## config.mk

```make
export PLATFORM = asap7
export DESIGN_NAME = game_state_flat
export DESIGN_NICKNAME = d
export VERILOG_FILES = /design/src/rtl/game_state_if.sv /design/src/rtl/game_state.sv /design/src/flat_wrapper.sv
export SDC_FILE = /design/constraint.sdc
export NUM_CORES = 1
export LEC_CHECK = 0
export ABC_AREA = 1
export BUFFER_PORTS_ARGS = -buffer_cell BUFx2_ASAP7_75t_R
export CORE_UTILIZATION = 29
export CORNER = TC
export CTS_BUF_LIST = BUFx2_ASAP7_75t_R BUFx4_ASAP7_75t_R BUFx8_ASAP7_75t_R
export DETAILED_ROUTE_END_ITERATION = 7
export GPL_TIMING_DRIVEN = 0
export PLACE_DENSITY_LB_ADDON = 0.25
export SLEW_MARGIN = 20
export SYNTH_ARGS = -nofsm -noshare
export SYNTH_HDL_FRONTEND = slang
export SYNTH_SLANG_ARGS = --single-unit
```

## constraint.sdc

```tcl
# times in ps, capacitances in fF
create_clock -name clk -period 570 [get_ports clk]
set_input_delay 28.5 -clock clk [delete_from_list [all_inputs] [get_ports clk]]
set_output_delay 28.5 -clock clk [all_outputs]
set_load 3 [all_outputs]
```

## src/rtl/game_state_if.sv

```systemverilog
// Frame-level handshake bundle between the game-flow controller and
// the VGA timing, input and pixel stages.
interface game_state_if;
   logic       frame_tick;
   logic       btn_start;
   logic       ball_lost;
   logic       bricks_clear;
   logic       init;
   logic       serve;
   logic       play;
   logic       dead;
   logic       win;
   logic [1:0] lives;

   modport master (
      output frame_tick, btn_start, ball_lost, bricks_clear,
      input  init, serve, play, dead, win, lives
   );

   modport slave (
      input  frame_tick, btn_start, ball_lost, bricks_clear,
      output init, serve, play, dead, win, lives
   );
endinterface

```

## src/rtl/game_state.sv

```systemverilog
// Arkanoid game-flow controller: INIT/SERVE/PLAY/DEAD/WIN sequencing and
// life counting, with all mode changes applied only on the frame tick.
module game_state #(
   parameter int LIVES        = 3,
   parameter int SERVE_FRAMES = 60,
   parameter int HOLD_FRAMES  = 180
) (
   input  logic         clk,
   input  logic         rst,
   game_state_if.slave  bus
);
   typedef enum logic [2:0] {
      S_INIT,
      S_SERVE,
      S_PLAY,
      S_DEAD,
      S_WIN
   } state_t;

   localparam logic [1:0] LIVES_INIT = 2'(LIVES);
   localparam logic [7:0] SERVE_LAST = 8'(SERVE_FRAMES - 1);
   localparam logic [7:0] HOLD_LAST  = 8'(HOLD_FRAMES - 1);

   state_t     r_state;
   logic [1:0] r_lives;
   logic [7:0] r_fcnt;
   logic       r_btn_q;
   logic       r_start_l;
   logic       r_lost_l;
   logic       r_clear_l;
   logic       r_init;
   logic       r_serve;
   logic       r_play;
   logic       r_dead;
   logic       r_win;

   state_t     w_next;
   logic [1:0] w_lives_next;
   logic       w_press;
   logic       w_start;
   logic       w_lost;
   logic       w_clear;

   // Events landing in the tick cycle itself still count for that tick.
   assign w_press = bus.btn_start & ~r_btn_q;
   assign w_start = r_start_l | w_press;
   assign w_lost  = r_lost_l | bus.ball_lost;
   assign w_clear = r_clear_l | bus.bricks_clear;

   always_comb begin
      w_next       = r_state;
      w_lives_next = r_lives;
      unique case (r_state)
         S_INIT: begin
            if (w_start) begin
               w_next       = S_SERVE;
               w_lives_next = LIVES_INIT;
            end
         end
         S_SERVE: begin
            if (w_start || r_fcnt == SERVE_LAST) begin
               w_next = S_PLAY;
            end
         end
         S_PLAY: begin
            if (w_clear) begin
               w_next = S_WIN;
            end else if (w_lost) begin
               if (r_lives <= 2'd1) begin
                  w_next       = S_DEAD;
                  w_lives_next = 2'd0;
               end else begin
                  w_next       = S_SERVE;
                  w_lives_next = r_lives - 2'd1;
               end
            end
         end
         S_DEAD, S_WIN: begin
            if (r_fcnt == HOLD_LAST) begin
               w_next = S_INIT;
            end
         end
         default: begin
            w_next = S_INIT;
         end
      endcase
   end

   always_ff @(posedge clk) begin
      if (rst) begin
         r_state   <= S_INIT;
         r_lives   <= LIVES_INIT;
         r_fcnt    <= 8'd0;
         r_btn_q   <= 1'b1;
         r_start_l <= 1'b0;
         r_lost_l  <= 1'b0;
         r_clear_l <= 1'b0;
         r_init    <= 1'b1;
         r_serve   <= 1'b0;
         r_play    <= 1'b0;
         r_dead    <= 1'b0;
         r_win     <= 1'b0;
      end else begin
         r_btn_q <= bus.btn_start;
         if (bus.frame_tick) begin
            // Unconsumed events are dropped at the frame boundary.
            r_start_l <= 1'b0;
            r_lost_l  <= 1'b0;
            r_clear_l <= 1'b0;
            r_state   <= w_next;
            r_lives   <= w_lives_next;
            r_fcnt    <= (w_next != r_state) ? 8'd0 : r_fcnt + 8'd1;
            r_init    <= (w_next == S_INIT);
            r_serve   <= (w_next == S_SERVE);
            r_play    <= (w_next == S_PLAY);
            r_dead    <= (w_next == S_DEAD);
            r_win     <= (w_next == S_WIN);
         end else begin
            r_start_l <= w_start;
            r_lost_l  <= w_lost;
            r_clear_l <= w_clear;
         end
      end
   end

   assign bus.init  = r_init;
   assign bus.serve = r_serve;
   assign bus.play  = r_play;
   assign bus.dead  = r_dead;
   assign bus.win   = r_win;
   assign bus.lives = r_lives;
endmodule

```

## src/flat_wrapper.sv

```systemverilog
// flat-port wrapper written by rule: the top's interface ports become plain ports
module game_state_flat 
#(
   parameter int LIVES        = 3,
   parameter int SERVE_FRAMES = 60,
   parameter int HOLD_FRAMES  = 180
)
  (clk, rst, bus_frame_tick, bus_btn_start, bus_ball_lost, bus_bricks_clear, bus_init, bus_serve, bus_play, bus_dead, bus_win, bus_lives);
  game_state_if bus_i ();
  input  logic clk;
  input  logic rst;
  input wire logic [$bits(bus_i.frame_tick)-1:0] bus_frame_tick;
  input wire logic [$bits(bus_i.btn_start)-1:0] bus_btn_start;
  input wire logic [$bits(bus_i.ball_lost)-1:0] bus_ball_lost;
  input wire logic [$bits(bus_i.bricks_clear)-1:0] bus_bricks_clear;
  output wire logic [$bits(bus_i.init)-1:0] bus_init;
  output wire logic [$bits(bus_i.serve)-1:0] bus_serve;
  output wire logic [$bits(bus_i.play)-1:0] bus_play;
  output wire logic [$bits(bus_i.dead)-1:0] bus_dead;
  output wire logic [$bits(bus_i.win)-1:0] bus_win;
  output wire logic [$bits(bus_i.lives)-1:0] bus_lives;
  assign bus_i.frame_tick = bus_frame_tick;
  assign bus_i.btn_start = bus_btn_start;
  assign bus_i.ball_lost = bus_ball_lost;
  assign bus_i.bricks_clear = bus_bricks_clear;
  assign bus_init = bus_i.init;
  assign bus_serve = bus_i.serve;
  assign bus_play = bus_i.play;
  assign bus_dead = bus_i.dead;
  assign bus_win = bus_i.win;
  assign bus_lives = bus_i.lives;
  game_state #(.LIVES(LIVES), .SERVE_FRAMES(SERVE_FRAMES), .HOLD_FRAMES(HOLD_FRAMES)) u_core (.clk(clk), .rst(rst), .bus(bus_i));
endmodule
```

==> metrics, run 1 <==
outcome=finished clean; Peak VDD IR=around 1100 µV; via count=1212; Final nets=180; Slowest Stage Delay on Critical Path=66 ps; Slowest cell on crit path=DFFHQNx1; CTS tree=built; pin count of the biggest net entering global routing=12; cts bufs inserted=3; Avg WL per Cell=1.31 µm; CP Capture Type=flop; Net Sw Frac=0.300; Final Skew=4.97 ps; startpoint type of the worst setup path=flop; P_int=0.0000582 W; relative slew slack=0.722; Synth area leader=DFFHQNx1; Yosys top cell area share=0.320; htree depth=1; clock insertion delay at the later pin of the skew report=48 ps; worst-path cell chain=BUFx12f, INVx5, AND3x1, OAI21x1, INVx3, NOR3x1, NOR2x1, OAI21x1, AOI21x1; Longest Clk Path Bufs=2; remaining antenna violation count=0; Overflow after GRT=0; Starting Density=0.304; core area=~63 µm²; Max-Cap Viols=0; GR Util All Layers=0.0399; DR DRC count=0; number of DRC markers in iteration 0=7; Critical Path RT=about 600 ps; GR Util M2=0.0867; CP Max Fanout=8; Critical Path AT=roughly 310 ps; max reg flops=8; Final Max Slew Viols=0; Syn Nets=164; final setup TNS=0 ps; TritonCTS Sinks=21; synth unique cells=24; number of I/O port buffers=10; Routability Congestion=0.510; RSZ-0062 raised after global routing=false; Reg with most FFs=u_core.r_fcnt; TritonRoute pass-1 iters=2; transition time of the tightest slew-check pin=88.9 ps; Hold Vio Cnt, Final=0; # setup viols final=0; Die H=10.1 µm; Synth warnings=1; ANT cells=0; Gates resized, CTS repair=0; NetSw=~0.000025 W; Mapped Avg Cell Area=0.121 µm²; Setup Crit Path Kind=flop to flop; Logic pwr share=0.200; CP most frequent cell=OAI21x1; CP Buf/Inv Count=3; Ports=13; layout cell share with drive strength beyond 1=0.243; row count=29; Finished Layout Cells=231; vias in the first global route=1161; cell leakage power=18.9 nW; ranking of synthesized cells by area=DFFHQNx1 32%, NAND2x1 11%, AOI21x1 8.5%; Max Clk Rate=~3600 MHz; first-pass GRT wire length=512 µm; min-delay worst type=input pin to flop; period utilization=0.481; Pwr Density=3800 nW/µm²; placed wire-length estimate=about 250 µm; Clk Tree Root Cell=BUFx2; layer carrying the most global-route usage=M2; Sequential Power Share=0.550; cell family contributing the most delay on the critical path=compound AO/OA/AOI/OAI gates; clock share of power=0.251; Post-CTS Setup Inserts=0; Syn Inst Count=158; #FFs+latches synth=21; sequential area share after synthesis=0.320; placed cell areas=approximately 22 µm²; FILL cells=about 330; M4 usage=0.0150; post-route minimum period=274 ps; Reg clk slew, reported paths=39 ps; cell area after synthesis=19.1 µm²; Die W=10.1 µm; Die ar.=102 µm²; Area Growth Syn to Fin=14.6%; M3 GRT Util=0.0840; Detailed Route WL=303 µm; final instance area=21.9 µm²; placed cells=226; hold slack final=1.64 ps; vias per inst=5.25
-- layout by cell type, fill, tap and decap left out, types with 6 or more instances in the layout --
cell type / netlist / routed
INVx1: 20 / 20
AND2x2: 7 / 7
BUFx2: 3 / 18
NAND3x1: 6 / 6
NOR2x1: 15 / 15
DFFHQNx1: 21 / 21
NAND2x1: 23 / 23
AO21x1: 7 / 7
AOI21x1: 14 / 14
OAI21x1: 11 / 11
-- final cells by class --
cell class	count	area (µm²)	area share
flip-flops and latches	21	6.12	0.279
well taps	58	1.69	0.0772
clock buffers	4	0.292	0.0133
repair buffers	11	0.802	0.0366
inverters	26	1.33	0.0605
multi-input cells	105	10.9	0.498
plain buffers	6	0.773	0.0353
-- power groups by stage --
stage | clock [W] | combinational (W) | sequential (W)
final | 0.0000209 | 0.0000166 | 0.0000457
after global routing | 0.0000224 | 0.0000176 | 0.0000458
after CTS | 0.0000213 | 0.0000169 | 0.0000457
after detailed placement | 0 | 0.0000167 | 0.0000477
after global placement | 0 | 0.0000167 | 0.0000477
after floorplan | 0 | 0.0000143 | 0.0000476
-- worst paths after layout --
path	start	to	slack, ps	cells after the start
max	u_core.r_state[0]$_SDFFE_PP0P_	u_core.r_fcnt[6]$_SDFFE_PP0P_	296	9
min reg2reg	u_core.bus.serve$_SDFFE_PP0P_	u_core.bus.serve$_SDFFE_PP0P_	52	1
max reg2reg	u_core.r_state[0]$_SDFFE_PP0P_	u_core.r_fcnt[6]$_SDFFE_PP0P_	296	9
min	rst	u_core.r_state[1]$_SDFFE_PP0P_	2	2
-- synthesized netlist by cell type --
master and n:
AO21x1 7, AND3x1 5, OR3x1 4, INVx5 1, NOR2x1 15, NOR3x1 2, AND2x2 7, OA21x2 2
INVx1 20, NOR2x2 2, AOI211x1 1, NAND3x1 6, OAI22x1 2, BUFx12f 1, NAND2x2 1, BUFx2 3
AOI21x1 14, INVx3 4, INVx2 1, OR2x2 3, DFFHQNx1 21, OAI21x1 11, BUFx6f 2, NAND2x1 23
-- metal layers --
layer / share of wire / routed length (µm) / up-vias
M5: 0.020 / 6 / 0
M2: 0.43 / 131 / 639
M7: 0 / 0 / -
M3: 0.49 / 149 / 36
M4: 0.050 / 15 / 9
M6: 0 / 0 / 0
M1: - / - / 528
-- cell families after synthesis --
group | Yosys count | synth area share
flip-flops | 21 | 0.320
AND/OR/NAND/NOR | 68 | 0.351
buffers and inverters | 32 | 0.110
AO/OA/AOI/OAI | 37 | 0.220
-- through the flow --
stage          setup slack (ps)  total power [W]  utilization
6_report                    296        0.0000832        0.348
3_3_place_gp                300        0.0000643        0.342
4_1_cts                     295        0.0000839        0.348
5_1_grt                     284        0.0000858        0.348
2_1_floorplan               314        0.0000619            -
3_5_place_dp                302        0.0000644        0.342
-- repair_timing --
action                                 in CTS  in global routing
setup endpoints to repair                   0                  0
hold buffers                                1                  0
endpoints found under the hold margin       1                  0
Note: power is estimated with default switching activity, not from simulation.
==> run 2: changes to the inputs <==
--- a/config.mk
+++ b/config.mk
@@ -5,7 +5,7 @@
 export SDC_FILE = /design/constraint.sdc
 export NUM_CORES = 1
 export LEC_CHECK = 0
-export ABC_AREA = 1
+export ABC_AREA = 0
 export BUFFER_PORTS_ARGS = -buffer_cell BUFx2_ASAP7_75t_R
 export CORE_UTILIZATION = 29
 export CORNER = TC
==> constraint.sdc (replaced) <==
# times in ps, capacitances in fF
create_clock -name clk -period 240 [get_ports clk]
set_input_delay 12 -clock clk [delete_from_list [all_inputs] [get_ports clk]]
set_output_delay 12 -clock clk [all_outputs]
set_load 3 [all_outputs]
==> metrics, run 2 <==
startpoint type of the worst setup path=flop (unchanged); Syn Nets=147 (was 164); Setup Crit Path Kind=flop to flop (unchanged); row count=28 (was 29); Syn Inst Count=141 (was 158); Yosys top cell area share=0.348 (was 0.320); Die ar.=95.8 µm² (was 102 µm²); max reg flops=8 (unchanged); Final Skew=4.34 ps (was 4.97 ps); min-delay worst type=input pin to flop (unchanged); via count=1377 (was 1212); Avg WL per Cell=1.44 µm (was 1.31 µm); Mapped Avg Cell Area=0.125 µm² (was 0.121 µm²); wl on M2=131 µm (unchanged); synth unique cells=33 (was 24); M3 WL=177 µm (was 149 µm); DR DRC count=0 (unchanged); area of the multi-input gates=10.4 µm² (was 10.9 µm²); number of DRC markers in iteration 0=9 (was 7); Overflow after GRT=0 (unchanged); Peak VDD IR=2000 µV (was 1080 µV); most frequent cells in the layout=25 x BUFx2, 18 x DFFHQNx1, 17 x INVx1 (was 23 x NAND2x1, 21 x DFFHQNx1, 20 x INVx1); Critical Path RT=277 ps (was 603 ps); M4 WL=16 µm (was 15 µm); core area=58.4 µm² (was 63.0 µm²); Ports=13 (unchanged); Die W=9.79 µm (was 10.1 µm); worst-path cell chain=BUFx3, OR3x1, AOI21x1, OA31x2, AND5x1, OA21x2 (was BUFx12f, INVx5, AND3x1, OAI21x1, INVx3, NOR3x1, NOR2x1, OAI21x1, AOI21x1); TritonRoute pass-1 iters=2 (unchanged); relative slew slack=0.806 (was 0.722); placed cells=208 (was 226); Final nets=183 (was 180); Die H=9.79 µm (was 10.1 µm); Pwr Density=9240 nW/µm² (was 3800 nW/µm²); Slowest cell on crit path=DFFHQNx1 (unchanged); placed wire-length estimate=252 µm (was 247 µm); ranking of synthesized cells by area=DFFHQNx1 35%, OA211x2 6.6%, AND2x2 5.0% (was DFFHQNx1 32%, NAND2x1 11%, AOI21x1 8.5%); htree depth=1 (unchanged); vias per inst=5.94 (was 5.25); number of I/O port buffers=11 (was 10); GR Util All Layers=0.0434 (was 0.0399); sequential area share after synthesis=0.348 (was 0.320); post-route minimum period=273 ps (was 274 ps); #FFs+latches synth=21 (unchanged); top sig layer=M5 (unchanged); outcome=complete, but fails checks (was finished clean); TritonCTS Sinks=21 (unchanged); CP Capture Type=flop (unchanged); Hold Vio Cnt, Final=0 (unchanged); Max-Cap Viols=0 (unchanged); ANT cells=0 (unchanged); vias in the first global route=1281 (was 1161); Top FF cell, synth=DFFHQNx1 (unchanged); transition time of the tightest slew-check pin=62.0 ps (was 88.9 ps); remaining antenna violation count=0 (unchanged); Detailed Route WL=335 µm (was 303 µm); failing checks=setup timing; Starting Density=0.301 (was 0.304); synth cell count leaders=21 x DFFHQNx1, 18 x INVx1, 10 x AND2x2, 10 x OA211x2, 10 x OR3x1 (was 23 x NAND2x1, 21 x DFFHQNx1, 20 x INVx1); Seq. cell area=6.17 µm² (was 6.12 µm²); CP Max Fanout=5 (was 8); cell area after synthesis=17.6 µm² (was 19.1 µm²); # setup viols final=14 (was 0); cts bufs inserted=3 (unchanged); pin count of the biggest net entering global routing=13 (was 12); Clk Tree Root Cell=BUFx2 (unchanged); Critical Path AT=311 ps (was 307 ps); Synth area leader=DFFHQNx1 (unchanged); Async SR Flop Fraction=0 (unchanged); CTS tree=built (unchanged); Synth warnings=1 (unchanged); period utilization=1.14 (was 0.481); Longest Clk Path Bufs=2 (unchanged); RSZ-0062 raised after global routing=true (was false); cell leakage power=20.8 nW (was 18.9 nW); Routability Congestion=0.487 (was 0.510); most common cell in the netlist=DFFHQNx1 (was NAND2x1); FILL cells=292 (was 326); layout cell share with drive strength beyond 1=0.472 (was 0.243); commonest non-fill, non-tap cell in the layout=BUFx2 (was NAND2x1); Area Growth Syn to Fin=27.2% (was 14.6%); Slowest Stage Delay on Critical Path=72 ps (was 66 ps); Final Max Slew Viols=0 (unchanged); Max Clk Rate=3660 MHz (was 3650 MHz); hold slack final=0.478 ps (was 1.64 ps); first-pass GRT wire length=546 µm (was 512 µm); Reg clk slew, reported paths=39 ps (about the same); Finished Layout Cells=232 (was 231); clock insertion delay at the later pin of the skew report=48 ps (about the same); Reg with most FFs=u_core.r_fcnt (unchanged); setup ws final=-33.1 ps (was 296 ps)
==> run 2: path summary, 6_finish.rpt <==
check / start / end / slack (ps) / cells past startpoint
setup / recovery: u_core.r_state[1]$_SDFFE_PP0P_ / u_core.r_fcnt[0]$_SDFFE_PP0P_ / -33 / 6
hold reg to reg: u_core.bus.dead$_SDFFE_PP0P_ / u_core.bus.dead$_SDFFE_PP0P_ / 66 / 2
setup reg to reg: u_core.r_state[1]$_SDFFE_PP0P_ / u_core.r_fcnt[0]$_SDFFE_PP0P_ / -33 / 6
hold / removal: rst / u_core.bus.play$_SDFFE_PP0P_ / 0.5 / 3
==> run 2: kinds of logic (layout without fill, tap and decap cells) <==
| kind of cell | count (synthesis) | in the layout | share of synthesized area |
|---|---|---|---|
| buffers and inverters | 25 | 60 | 0.0737 |
| DFF | 21 | 21 | 0.348 |
| and+or+nand+nor | 56 | 56 | 0.297 |
| AOI/OAI and AO/OA | 35 | 35 | 0.244 |
| xor gates and xnor gates | 4 | 4 | 0.0373 |
==> run 2: timing repair <==
action / 4_1_cts / 5_1_grt
endpoints found under the setup margin: 15 / 15
pin swaps: 14 / 6
setup buffers: 11 / 2
hold buffers: 7 / 0
gates resized for setup: 3 / 3
hold endpoints to repair: 9 / 0
==> run 2: through the flow <==
stage / total power (W) / worst slack [ps] / TNS [ps] / instance area (µm²) / utilization
2_1_floorplan: 0.000149 / -31.8 / -345 / 17.7 / -
3_3_place_gp: 0.000156 / -45.1 / -537 / 20.1 / 0.345
3_5_place_dp: 0.000157 / -46.9 / -554 / 20.1 / 0.345
4_1_cts: 0.000207 / -34.2 / -401 / 22.0 / 0.377
5_1_grt: 0.000213 / -41.2 / -496 / 22.4 / 0.383
6_report: 0.000207 / -33.1 / -392 / 22.4 / 0.383
==> run 2: area by class of cell <==
cell class / count / share of cell area
multi-input combinational: 95 / 0.466
sequential: 21 / 0.276
timing repair buffer: 31 / 0.115
tap: 56 / 0.0730
inverter: 20 / 0.0417
buffer: 5 / 0.0169
clock buffer: 3 / 0.00977
clock inverter: 1 / 0.00261
==> run 2: metal layers <==
| metal | global-route usage | up-vias |
|---|---|---|
| M7 | 0 | - |
| M6 | 0 | 0 |
| M5 | 0.0153 | 0 |
| M4 | 0.00880 | 9 |
| M3 | 0.0959 | 61 |
| M2 | 0.0887 | 746 |
| M1 | - | 561 |
==> run 2: critical path, delay by kind of cell (launching register included) <==
kind	cells	cell delay, ps
buffers and inverters	1	29
AOI/OAI and AO/OA	3	89
and+or+nand+nor	2	70
DFF	1	72
==> run 2: where the power goes <==
| group | leakage, nW | switching, W | total [W] | internal, W |
|---|---|---|---|---|
| sequential | 4.79 | 0.00000333 | 0.000111 | 0.000107 |
| clock | 0.256 | 0.0000334 | 0.0000475 | 0.0000141 |
| combinational | 15.7 | 0.0000253 | 0.0000486 | 0.0000233 |
| total | 20.8 | 0.0000621 | 0.000207 | 0.000145 |
==> run 3: changes to the inputs <==
--- a/config.mk
+++ b/config.mk
@@ -7,7 +7,7 @@
 export LEC_CHECK = 0
 export ABC_AREA = 0
 export BUFFER_PORTS_ARGS = -buffer_cell BUFx2_ASAP7_75t_R
-export CORE_UTILIZATION = 29
+export CORE_UTILIZATION = 54
 export CORNER = TC
 export CTS_BUF_LIST = BUFx2_ASAP7_75t_R BUFx4_ASAP7_75t_R BUFx8_ASAP7_75t_R
 export DETAILED_ROUTE_END_ITERATION = 7
==> metrics, run 3 (synthesis results as in run 2) <==
outcome=complete, but fails checks (unchanged); failing checks=setup timing (unchanged); clock insertion delay at the later pin of the skew report=48 ps (about the same); final instance area=21.6 µm² (was 22.4 µm²); commonest non-fill, non-tap cell in the layout=BUFx2 (unchanged); max reg flops=8 (unchanged); Setup Crit Path Kind=flop to flop (unchanged); Routability Congestion=0.474 (was 0.487); Detailed Route WL=331 µm (was 335 µm); Longest Clk Path Bufs=2 (unchanged); placed wire-length estimate=235 µm (was 252 µm); CP Capture Type=flop (unchanged); layout cell share with drive strength beyond 1=0.451 (was 0.472); number of I/O port buffers=11 (unchanged); Final Skew=4.52 ps (was 4.34 ps); row count=20 (was 28); relative slew slack=0.814 (was 0.806); post-route minimum period=273 ps (about the same); FILL cells=173 (was 292); M3 GRT Util=0.153 (was 0.0959); htree depth=1 (unchanged); Pwr Density=9620 nW/µm² (was 9240 nW/µm²); CP Buf/Inv Count=1 (unchanged); Slowest Stage Delay on Critical Path=67 ps (was 72 ps); cell family contributing the most delay on the critical path=simple AND/OR/NAND/NOR gates (was compound AO/OA/AOI/OAI gates); cell leakage power=20.1 nW (was 20.8 nW); M4 usage=0.0287 (was 0.00880); number of DRC markers in iteration 0=10 (was 9); Hold Vio Cnt, Final=0 (unchanged); final core utilization=0.705 (was 0.383); core area=30.6 µm² (was 58.4 µm²); setup ws final=-32.8 ps (was -33.1 ps); GR Util All Layers=0.0722 (was 0.0434); Final Max Slew Viols=0 (unchanged); first-pass GRT wire length=560 µm (was 546 µm); Die ar.=59.4 µm² (was 95.8 µm²); Avg WL per Cell=1.54 µm (was 1.44 µm); Critical Path AT=321 ps (was 311 ps); most frequent cells in the layout=25 x BUFx2, 18 x INVx1, 18 x DFFHQNx1 (was 25 x BUFx2, 18 x DFFHQNx1, 17 x INVx1); Peak VDD IR=7010 µV (was 2000 µV); Ports=13 (unchanged); Die W=7.71 µm (was 9.79 µm); Final nets=182 (was 183); Clk Tree Root Cell=BUFx2 (unchanged); TritonCTS Sinks=21 (unchanged); Starting Density=0.575 (was 0.301); RSZ-0062 raised after global routing=true (unchanged); vias in the first global route=1328 (was 1281); worst-path cell chain=INVx1, AND3x1, OA211x2, OR3x1, AND3x4, OA211x2 (was BUFx3, OR3x1, AOI21x1, OA31x2, AND5x1, OA21x2); pin count of the biggest net entering global routing=12 (was 13); GR Util M2=0.156 (was 0.0887); Die H=7.71 µm (was 9.79 µm); Overflow after GRT=0 (unchanged); DR DRC count=0 (unchanged); Critical Path RT=288 ps (was 277 ps); Reg clk slew, reported paths=34 ps (was 39 ps); startpoint type of the worst setup path=flop (unchanged); period utilization=1.14 (about the same); remaining antenna violation count=0 (unchanged); CP Max Fanout=6 (was 5); transition time of the tightest slew-check pin=59.4 ps (was 62.0 ps); layer carrying the most global-route usage=M2 (was M3); placed cell areas=19.7 µm² (was 20.1 µm²); Seq. cell area=6.17 µm² (unchanged); ANT cells=0 (unchanged); Area Growth Syn to Fin=22.6% (was 27.2%); Max-Cap Viols=0 (unchanged); min-delay worst type=input pin to flop (unchanged); area of the multi-input gates=10.3 µm² (was 10.4 µm²); # setup viols final=15 (was 14); vias per inst=6.38 (was 5.94); CP most frequent cell=OA211x2; Max Clk Rate=3670 MHz (was 3660 MHz); cts bufs inserted=3 (unchanged); CTS tree=built (unchanged); via count=1372 (was 1377); Reg with most FFs=u_core.r_fcnt (unchanged); Slowest cell on crit path=DFFHQNx1 (unchanged); TritonRoute pass-1 iters=2 (unchanged)
-- run 3: cell types whose count changed in the layout (fill, tap and decap cells not counted) --
cell    previous run  this run
AO32x1             0         1
AO32x2             1         0
BUFx3             12        14
BUFx6f             2         0
INVx1             17        18
INVx2              3         1
NOR3x1             0         1
NOR3x2             1         0
-- run 3: tightest hold or removal path, cell delays in order --
cell,delay (ps)
BUFx2,13
BUFx2,28
AOI21x1,12
-- run 3: cell type report --
| cell class | count | area share |
|---|---|---|
| Buffer | 5 | 0.0176 |
| Clock buffer | 4 | 0.0135 |
| Inverter | 20 | 0.0426 |
| Timing Repair Buffer | 30 | 0.110 |
| Tap cell | 40 | 0.0541 |
| Sequential cell | 21 | 0.286 |
| Multi-Input combinational cell | 95 | 0.476 |
-- run 3: metrics by stage --
stage / total power (W) / setup WS [ps] / hold slack (ps) / setup TNS, ps / std cells
5_1_grt: 0.000213 / -36.7 / 0.866 / -410 / 215
6_report: 0.000208 / -32.8 / 0.226 / -327 / 215
3_5_place_dp: 0.000157 / -46.8 / 40.9 / -538 / 192
4_1_cts: 0.000208 / -29.6 / 0.573 / -302 / 215
3_3_place_gp: 0.000156 / -43.5 / 40.6 / -507 / 192
2_1_floorplan: 0.000149 / -31.8 / 22.1 / -345 / 141
-- run 3: final timing paths --
check / slack [ps] / endpoint / cells past startpoint / from
max reg2reg: -33 / u_core.r_fcnt[7]$_SDFFE_PP0P_ / 6 / u_core.r_state[1]$_SDFFE_PP0P_
min reg2reg: 66 / u_core.bus.dead$_SDFFE_PP0P_ / 2 / u_core.bus.dead$_SDFFE_PP0P_
max: -33 / u_core.r_fcnt[7]$_SDFFE_PP0P_ / 6 / u_core.r_state[1]$_SDFFE_PP0P_
min: 0.2 / u_core.bus.play$_SDFFE_PP0P_ / 3 / rst
-- run 3: routing by layer --
layer  vias up  share of wire  routed length, µm
M7           -              0                  0
M6           0              0                  0
M5           0          0.018                  6
M4           9          0.091                 30
M3          73           0.50                167
M2         730           0.38                127
M1         560              -                  -
-- run 3: power breakdown --
group / switching, W / leakage (nW) / internal, W
clock network: 0.0000315 / 0.273 / 0.0000171
logic: 0.0000257 / 15.1 / 0.0000228
registers: 0.00000311 / 4.79 / 0.000107
total: 0.0000603 / 20.1 / 0.000147
-- run 3: timing repair --
item                                    CTS  global route
cloned                                    0             0
pin swaps                                11             2
endpoints found under the setup margin   16            15
resized for setup                         2             0
hold buffers                              6             0
endpoints found under the hold margin     8             0
setup buffers                            13             0
